### src/rtl/sqrt_arbiter_if.sv
// Handshake bundle between two square-root requesters, the arbiter and the
// shared square-root iteration unit.
interface sqrt_arbiter_if;
    logic        req0_valid, req1_valid;
    logic        req0_ready, req1_ready;
    logic [22:0] req0_data, req1_data;
    logic        rsp0_valid, rsp1_valid;
    logic        rsp0_ready, rsp1_ready;
    logic [22:0] rsp0_data, rsp1_data;
    logic        it_enable;
    logic        it_n_valid;
    logic [22:0] it_op;
    logic        it_result;
    logic [21:0] it_res;
    logic        busy;

    modport slave (
        input  req0_valid, req1_valid, req0_data, req1_data,
        output req0_ready, req1_ready,
        output rsp0_valid, rsp1_valid, rsp0_data, rsp1_data,
        input  rsp0_ready, rsp1_ready,
        output it_enable, it_n_valid, it_op,
        input  it_result, it_res,
        output busy
    );

    modport master (
        output req0_valid, req1_valid, req0_data, req1_data,
        input  req0_ready, req1_ready,
        input  rsp0_valid, rsp1_valid, rsp0_data, rsp1_data,
        output rsp0_ready, rsp1_ready,
        input  it_enable, it_n_valid, it_op,
        output it_result, it_res,
        input  busy
    );
endinterface

### src/rtl/sqrt_arbiter.sv
// Two-requester arbiter in front of one square-root iteration unit; a unit that
// never finishes is cut off after TIMEOUT and answered with an error NaN.
module sqrt_arbiter #(
    parameter int TIMEOUT = 15  // legal 13..15, held in a 4-bit counter
) (
    input  logic          clk,
    input  logic          rst,
    sqrt_arbiter_if.slave bus
);
    typedef enum logic [1:0] {IDLE, LAUNCH, WAIT, RESP} state_t;

    localparam logic [3:0]  TIMEOUT_CNT = 4'(TIMEOUT);
    localparam logic [22:0] ERR_RSP     = {1'b1, 1'b1, 1'b0, 1'b0, 1'b1, 7'sd16, 11'h400};

    state_t      state, state_nxt;
    logic        ptr, owner, grant, any_valid, done;
    logic [3:0]  cnt;
    logic [22:0] op, rsp0, rsp1, cap;

    // A real result beats a coincident timeout.
    function automatic logic [22:0] capture_word(input logic hit, input logic [21:0] res);
        return hit ? {1'b0, res} : ERR_RSP;
    endfunction

    always_comb begin
        any_valid = bus.req0_valid | bus.req1_valid;
        grant     = (bus.req0_valid & bus.req1_valid) ? ptr : bus.req1_valid;
        done      = bus.it_result | (cnt == TIMEOUT_CNT);
        cap       = capture_word(bus.it_result, bus.it_res);
    end

    always_comb begin
        state_nxt      = state;
        bus.req0_ready = 1'b0;
        bus.req1_ready = 1'b0;
        bus.rsp0_valid = 1'b0;
        bus.rsp1_valid = 1'b0;
        bus.it_enable  = 1'b0;
        bus.it_n_valid = 1'b0;
        case (state)
            IDLE: begin
                bus.req0_ready = any_valid & ~grant & ~rst;
                bus.req1_ready = any_valid &  grant & ~rst;
                if (any_valid) state_nxt = LAUNCH;
            end
            LAUNCH: begin
                bus.it_enable  = 1'b1;
                bus.it_n_valid = 1'b1;
                state_nxt      = WAIT;
            end
            WAIT: begin
                bus.it_enable = 1'b1;
                if (done) state_nxt = RESP;
            end
            RESP: begin
                bus.it_enable  = 1'b1;
                bus.rsp0_valid = ~owner;
                bus.rsp1_valid = owner;
                if (owner ? bus.rsp1_ready : bus.rsp0_ready) state_nxt = IDLE;
            end
            default: state_nxt = IDLE;
        endcase
        bus.busy = (state != IDLE);
    end

    always_ff @(posedge clk) begin
        if (rst) begin
            state <= IDLE;
            ptr   <= 1'b0;
            owner <= 1'b0;
            cnt   <= '0;
            op    <= '0;
            rsp0  <= '0;
            rsp1  <= '0;
        end else begin
            state <= state_nxt;
            if (state == IDLE && any_valid) begin
                op    <= grant ? bus.req1_data : bus.req0_data;
                owner <= grant;
                ptr   <= ~grant;
            end
            if (state == LAUNCH)    cnt <= '0;
            else if (state == WAIT) cnt <= cnt + 4'd1;
            if (state == WAIT && done) begin
                if (owner) rsp1 <= cap;
                else       rsp0 <= cap;
            end
        end
    end

    assign bus.it_op     = op;
    assign bus.rsp0_data = rsp0;
    assign bus.rsp1_data = rsp1;
endmodule
### src/flat_wrapper.sv
// flat-port wrapper written by rule: the top's interface ports become plain ports
module sqrt_arbiter_flat 
#(
    parameter int TIMEOUT = 15                                          
)
  (clk, rst, bus_req0_valid, bus_req1_valid, bus_req0_data, bus_req1_data, bus_req0_ready, bus_req1_ready, bus_rsp0_valid, bus_rsp1_valid, bus_rsp0_data, bus_rsp1_data, bus_rsp0_ready, bus_rsp1_ready, bus_it_enable, bus_it_n_valid, bus_it_op, bus_it_result, bus_it_res, bus_busy);
  sqrt_arbiter_if bus_i ();
  input  logic clk;
  input  logic rst;
  input wire logic [$bits(bus_i.req0_valid)-1:0] bus_req0_valid;
  input wire logic [$bits(bus_i.req1_valid)-1:0] bus_req1_valid;
  input wire logic [$bits(bus_i.req0_data)-1:0] bus_req0_data;
  input wire logic [$bits(bus_i.req1_data)-1:0] bus_req1_data;
  output wire logic [$bits(bus_i.req0_ready)-1:0] bus_req0_ready;
  output wire logic [$bits(bus_i.req1_ready)-1:0] bus_req1_ready;
  output wire logic [$bits(bus_i.rsp0_valid)-1:0] bus_rsp0_valid;
  output wire logic [$bits(bus_i.rsp1_valid)-1:0] bus_rsp1_valid;
  output wire logic [$bits(bus_i.rsp0_data)-1:0] bus_rsp0_data;
  output wire logic [$bits(bus_i.rsp1_data)-1:0] bus_rsp1_data;
  input wire logic [$bits(bus_i.rsp0_ready)-1:0] bus_rsp0_ready;
  input wire logic [$bits(bus_i.rsp1_ready)-1:0] bus_rsp1_ready;
  output wire logic [$bits(bus_i.it_enable)-1:0] bus_it_enable;
  output wire logic [$bits(bus_i.it_n_valid)-1:0] bus_it_n_valid;
  output wire logic [$bits(bus_i.it_op)-1:0] bus_it_op;
  input wire logic [$bits(bus_i.it_result)-1:0] bus_it_result;
  input wire logic [$bits(bus_i.it_res)-1:0] bus_it_res;
  output wire logic [$bits(bus_i.busy)-1:0] bus_busy;
  assign bus_i.req0_valid = bus_req0_valid;
  assign bus_i.req1_valid = bus_req1_valid;
  assign bus_i.req0_data = bus_req0_data;
  assign bus_i.req1_data = bus_req1_data;
  assign bus_req0_ready = bus_i.req0_ready;
  assign bus_req1_ready = bus_i.req1_ready;
  assign bus_rsp0_valid = bus_i.rsp0_valid;
  assign bus_rsp1_valid = bus_i.rsp1_valid;
  assign bus_rsp0_data = bus_i.rsp0_data;
  assign bus_rsp1_data = bus_i.rsp1_data;
  assign bus_i.rsp0_ready = bus_rsp0_ready;
  assign bus_i.rsp1_ready = bus_rsp1_ready;
  assign bus_it_enable = bus_i.it_enable;
  assign bus_it_n_valid = bus_i.it_n_valid;
  assign bus_it_op = bus_i.it_op;
  assign bus_i.it_result = bus_it_result;
  assign bus_i.it_res = bus_it_res;
  assign bus_busy = bus_i.busy;
  sqrt_arbiter #(.TIMEOUT(TIMEOUT)) u_core (.clk(clk), .rst(rst), .bus(bus_i));
endmodule
### config.mk
export PLATFORM = ihp-sg13g2
export DESIGN_NAME = sqrt_arbiter_flat
export DESIGN_NICKNAME = d
export VERILOG_FILES = /design/src/rtl/sqrt_arbiter_if.sv /design/src/rtl/sqrt_arbiter.sv /design/src/flat_wrapper.sv
export SDC_FILE = /design/constraint.sdc
export NUM_CORES = 1
export LEC_CHECK = 0
export ABC_CLOCK_PERIOD_IN_PS = 1400
export BUFFER_PORTS_ARGS = -buffer_cell sg13g2_buf_4
export CORE_MARGIN = 24
export CORE_UTILIZATION = 45
export DETAILED_ROUTE_END_ITERATION = 7
export GPL_TIMING_DRIVEN = 0
export PLACE_DENSITY = 0.72
export SYNTH_ARGS = -nofsm -noshare
export SYNTH_HDL_FRONTEND = slang
export SYNTH_SLANG_ARGS = --single-unit
### constraint.sdc
create_clock -name clk -period 1.4 [get_ports clk]
set_input_delay 0.28 -clock clk [delete_from_list [all_inputs] [get_ports clk]]
set_output_delay 0.28 -clock clk [all_outputs]
set_load 0.005 [all_outputs]
==> results of run 1 <==
[layout make-up]
type | count | area (sq um) | share of cell area, %
flip-flops and latches | 77 | 3770 | 37.7
repair buffers | 194 | 2550 | 25.5
multi-input cells | 225 | 2400 | 23.9
tie cells | 77 | 559 | 5.58
clock buffers | 17 | 392 | 3.91
plain buffers | 21 | 261 | 2.61
inverters | 12 | 67.1 | 0.670
clock inverters | 3 | 16.3 | 0.163
[cell usage in the layout, fill, tap and decap left out, types with 2 or more instances in the layout]
| cell type | count |
|---|---|
| nor2b_1 | 13 |
| a21oi_2 | 3 |
| tiehi | 77 |
| buf_4 | 155 |
| a21oi_1 | 11 |
| buf_1 | 42 |
| and3_1 | 37 |
| buf_8 | 23 |
| nand2b_1 | 2 |
| o21ai_1 | 6 |
| dfrbpq_1 | 76 |
| a21o_1 | 38 |
| inv_1 | 14 |
| and2_1 | 6 |
| nor3_1 | 3 |
| a221oi_1 | 2 |
| mux2_1 | 8 |
| a22oi_1 | 25 |
| buf_2 | 12 |
| and4_1 | 2 |
| nand2_1 | 50 |
| nand2_2 | 3 |
| nor2_1 | 6 |
| nor2_2 | 3 |
[final timing paths]
path / from / endpoint / slack [ns]
max: u_core.state[1] / bus_rsp0_valid / 0.09
min: bus_req0_data[2] / u_core.bus.it_op[2] / 0.11
max reg2reg: u_core.state[1] / u_core.bus.it_op[1] / 0.10
min reg2reg: u_core.bus.rsp0_data[16] / u_core.bus.rsp0_data[16] / 0.31
[sequential cells by signal (all words and copies together), names as in the netlist]
register,flops
u_core.bus.rsp0_data,23
u_core.owner,1
u_core.bus.rsp1_data,23
u_core.bus.it_op,23
u_core.state,2
u_core.cnt,4
u_core.ptr,1
[metal layers]
metal,GRT usage [%],up-vias
Metal1,-,1739
Metal2,22.4,1447
Metal3,11.2,38
Metal4,0,0
Metal5,0,-
[power groups by stage]
stage / registers [mW] / logic (mW) / clock network [mW]
global placement: 3.23 / 0.619 / 0
finish: 3.20 / 0.706 / 1.43
detailed placement: 3.23 / 0.653 / 0
CTS: 3.20 / 0.738 / 1.47
floorplan: 3.22 / 0.268 / 0
global route: 3.21 / 0.776 / 1.57
[per-stage QoR]
step                      utilization (%)  setup TNS [ns]  hold slack, ns  setup slack [ns]
final                                71.0               0           0.107            0.0861
after CTS                            71.7         -0.0605          0.0893           -0.0228
after global routing                 71.0               0          0.0797          0.000841
after floorplan                         -               0           0.290             0.355
after global placement               65.6               0           0.299             0.160
after detailed placement             66.7           -3.81           0.304            -0.269
[kinds of logic after synthesis]
logic type	after synthesis
compound gates	85
xor+xnor	1
buf+inv	36
flops	77
mux	8
other cells	1
simple gates	131
[critical path, stage by stage, from the launching register on]
cell	delay [ns]
dfrbpq_1	0.21
buf_2	0.11
buf_4	0.12
nand2_2	0.09
nor2_1	0.08
buf_4	0.11
[repair_timing]
item,in CTS,in global routing
endpoints found under the setup margin,39,26
pin swaps,6,4
gates resized for setup,30,3
hold endpoints to repair,0,0
setup buffers,28,6
==> results_dict.tcl, run 1 <==
set metrics [dict create \
    hold_viol 0 \
    synthTopCellsByCount "dfrbpq_1 (77), nand2_1 (51), a21o_1 (38)" \
    cts_tree "done" \
    postRouteAntennaNets 0 \
    fanout_violations 1 \
    ff2ff_path_depth 10 \
    fin_cells 626 \
    drv_slew 0 \
    grt_pass1_vias 3479 \
    start_kind "flip-flop" \
    switching_share_pct 17.4 \
    gp_congestion 0.555 \
    synth_comb_area_leader "simple AND/OR/NAND/NOR gates" \
    finClkSkew_ns 0.00402 \
    drc 0 \
    post_synth_inst_count 339 \
    cts_inserted_buffers 17 \
    required_ns 1.12 \
    hold_path_class "in -> reg" \
    synth_area_leaders "dfrbpq_1 (58%), a21o_1 (7.4%), and3_1 (7.2%), nand2_1 (5.7%), a22oi_1 (4.1%)" \
    synth-seq-cells 77 \
    max_cap_viol_count 0 \
    cts_max_path_buffers 2 \
    period_minus_slack_ns 1.31 \
    ctsHoldBuffers 0 \
    grtUsageTotal_pct 8.06 \
    synth-simple-area-share_pct 19.1 \
    grt_max_degree 17 \
    avgRoutedWirePerCell_microns 26.5 \
    crit_fanout 8 \
    syn_area_sq_um 6540 \
    power_frac_comb_pct 13.2 \
    hpwl_microns 13600 \
    rows 31 \
    rsz0062_at_grt "no" \
    syn_avg_cell_area_sq_um 19.3 \
    die_w_microns 169 \
    power_mw 5.34 \
    finalNetCount 700 \
    pwr-share-seq_pct 60.0 \
    dr_wl_metal4_microns 288 \
    stdcell_area_sq_um 10000 \
    cts_root_buffer "buf_4" \
    dr_total_vias 3224 \
    grt_pass1_wl_microns 25300 \
    power_frac_clock_pct 26.8 \
    synth_compound_area_share_pct 15.0 \
    drt_first_pass_iters 4 \
    power.net_switching_mw 0.927 \
    nFillCells 655 \
    synth_top_area_share_pct 57.7 \
    seq_area_frac_synth_pct 57.7 \
    clk_pin_slew_ns 0.03 \
    placedCellCount 586 \
    setup_viol 0 \
    ys_warn_count 1 \
    p_int_mw 4.41 \
    syn_to_final_growth_pct 53.2 \
    clock_sinks 77 \
    cp.arrival_ns 1.03 \
    ir_drop_mv 16.2 \
    top_layer_used "Metal4" \
    synthMuxAreaShare_pct 2.22 \
    fmax_mhz 761 \
    fp.dieArea_sq_um 28400 \
    antenna_found_initial 0 \
    crit_type "reg -> out" \
    synth_xor_area_share_pct 0.222 \
    drt-initial-drc-count 122 \
    violations "max-fanout violations" \
    initial_utilization_pct 46.3 \
    p_per_area_nw_per_um2 533 \
    ys.flop_type "dfrbpq_1" \
    finalCritPeriodShare_pct 93.8 \
    io_buffers 150 \
    end_kind "primary output" \
    coreArea_sq_um 14100 \
    outcome "complete, but fails checks" \
    min_path_cells 3 \
    max-slew-margin-rel_pct 92.6 \
    num_tap_cells 0 \
    die_y_microns 169 \
    synth.largest_area_cell "dfrbpq_1" \
    leakage_nw 339 \
    synth.most_common_cell "dfrbpq_1" \
    h-tree-depth 4 \
    drive_gt1_share_pct 32.3 \
    clk_latency_ns 0.33 \
    worst_pin_slew_ns 0.187 \
    grt.overflow.total 0 \
    ios 151 \
    dpl_cell_area_sq_um 9420 \
    metal2Wirelength_microns 9980 \
    via_per_inst 5.15 \
    wl_metal3_microns 6310 \
    finalWirelength_microns 16600 \
    ys_types 33 \
    antenna_cells 0 \
]
Power figures use the tool's default switching activity.
==> run 2, diff against run 1 <==
Settings changed: RECOVER_POWER set to 100, REMOVE_ABC_BUFFERS set to 1.
==> run 2 against run 1 <==
The run still ends with max-fanout violations unresolved; total power decreased by 1.6%; sequential share of layout area increased by 1.0 points; non-clock buffer count is 19 lower; via count hardly changed; worst hold slack worse by 0.00082 ns; die area unchanged; first-iteration DRC count increased by 59%; sequential power is essentially flat; largest power group unchanged; clock skew is 0.0011 ns lower; count of clock-buffer cells in the layout did not move; register-to-register slack about the same; maximum frequency shrank 4.8%.
==> results_dict.tcl, run 2 (synthesis results as in run 1) <==
set metrics [dict create \
    ir_drop_mv 10.4 \
    start_kind "flip-flop" \
    hold_end "u_core.bus.it_op[0]" \
    placedCellCount 577 \
    grt_pass1_vias 3324 \
    ff2ff_path_depth 9 \
    outcome "complete, but fails checks" \
    cts_inserted_buffers 17 \
    leakage_nw 336 \
    hold_start "bus_req0_data[0]" \
    io_buffers 150 \
    finalNetCount 681 \
    cts_max_path_buffers 2 \
    p_per_area_nw_per_um2 539 \
    clk_latency_ns 0.33 \
    die_y_microns 169 \
    period_minus_slack_ns 1.38 \
    nFillCells 680 \
    rsz0062_at_grt "yes" \
    coreArea_sq_um 14100 \
    dpl_cell_area_sq_um 9230 \
    cts_root_buffer "buf_4" \
    fmax_mhz 725 \
    fp.dieArea_sq_um 28400 \
    finalWorstSetupSlack_ns 0.0202 \
    drv_slew 0 \
    fin_cells 607 \
    cp_top_family "buffers and inverters" \
    drt-initial-drc-count 194 \
    rows 31 \
    fanout_violations 1 \
    initial_utilization_pct 46.3 \
    drt_first_pass_iters 6 \
    cp_num_buf_inv 4 \
    ios 151 \
    critPathMaxStageDelay_ns 0.20 \
    slowest_stage "and4_2" \
    cts_tree "done" \
    finClkSkew_ns 0.00292 \
    avgRoutedWirePerCell_microns 27.6 \
    via_per_inst 5.31 \
    reg2reg_slack_ns 0.10 \
    r2r_end "u_core.bus.it_op[4]" \
    clk_pin_slew_ns 0.03 \
    grt_pass1_wl_microns 24800 \
    drc 0 \
    num_tap_cells 0 \
    rr_startpoint "u_core.state[1]" \
    h-tree-depth 4 \
    grtUsageTotal_pct 8.00 \
    postRouteAntennaNets 0 \
    syn_to_final_growth_pct 49.1 \
    max-slew-margin-rel_pct 92.1 \
    finalWirelength_microns 16800 \
    stdcell_area_sq_um 9750 \
    worst_pin_slew_ns 0.197 \
    required_ns 1.12 \
    grt.overflow.total 0 \
    holdWs_ns 0.106 \
    violations "max-fanout violations" \
    max_cap_viol_count 0 \
    final_common_cell "buf_4" \
    dr_total_vias 3226 \
    crit_fanout 3 \
    pre_cts_slack_ns -0.215 \
    hold_viol 0 \
    crit_type "reg -> out" \
    hpwl_microns 13800 \
    clock_sinks 77 \
    die_w_microns 169 \
    mostFrequentLayoutCells "buf_4 (81), tiehi (77), dfrbpq_1 (76), dlygate4sd2_1 (63), nand2_1 (51)" \
    finalCritPeriodShare_pct 98.6 \
    gp_congestion 0.557 \
    antenna_cells 0 \
    setup_viol 0 \
    ctsHoldBuffers 0 \
    antenna_found_initial 0 \
    cp.arrival_ns 1.10 \
    utilization_pct 69.1 \
    cp_cell_sequence "buf_8, nor2_2, buf_8, buf_1, and4_2, buf_8" \
    min_path_cells 3 \
    crit_top_cell "buf_8" \
    drive_gt1_share_pct 20.6 \
    hold_path_class "in -> reg" \
    end_kind "primary output" \
    grt_max_degree 17 \
]
## run 2: changes by cell type in the layout (fill, tap and decap cells not counted), sizes merged
cell	before	now
dlygate4sd2	0	63
buf	232	150
## run 2: where the power goes
part	internal [mW]	total [mW]	switching [mW]
clock	0.866	1.43	0.563
combinational	0.337	0.633	0.296
sequential	3.15	3.19	0.0430
total	4.35	5.26	0.902
## run 2: what timing repair did
action                                  CTS  global route
endpoints found under the setup margin   19            25
cloned                                    0             0
resized for setup                        19            13
setup buffers                             7             8
pin swaps                                 3             1
## run 2: tightest hold or removal path: stages
cell,delay (ns)
buf_4,0.06
nand2_1,0.03
nand2_1,0.03
## run 2: worst max path at each step
stage               cells after the start            start              to
floorplan                               3  u_core.state[0]    u_core.owner
global placement                        3  u_core.state[0]    u_core.owner
detailed placement                      7              rst  bus_req0_ready
CTS                                     7  u_core.state[1]  bus_req0_ready
global route                            6  u_core.state[1]  bus_req1_ready
finish                                  6  u_core.state[1]  bus_req1_ready
## run 2: final cells by class
cell class	instances	area (sq um)	share of cell area, %
clock inverter	3	16.3	0.167
inverter	12	67.1	0.688
clock buffer	17	392	4.02
tie	77	559	5.73
sequential	77	3770	38.7
multi-input combinational	225	2400	24.6
timing repair buffer	196	2550	26.1
## run 2: routing by layer
metal	wire, microns	up-vias	GRT usage, %
Metal1	-	1702	-
Metal5	0	-	0
Metal3	6380	77	11.1
Metal4	510	0	0.0633
Metal2	9890	1447	22.2
## run 2: metrics by stage
stage                     TNS (ns)  power (mW)
after floorplan                  0        3.43
after global placement      -10.28        3.79
after detailed placement     -2.76        3.85
after CTS                  -0.0764        5.32
after global routing        -0.130        5.46
final                            0        5.26
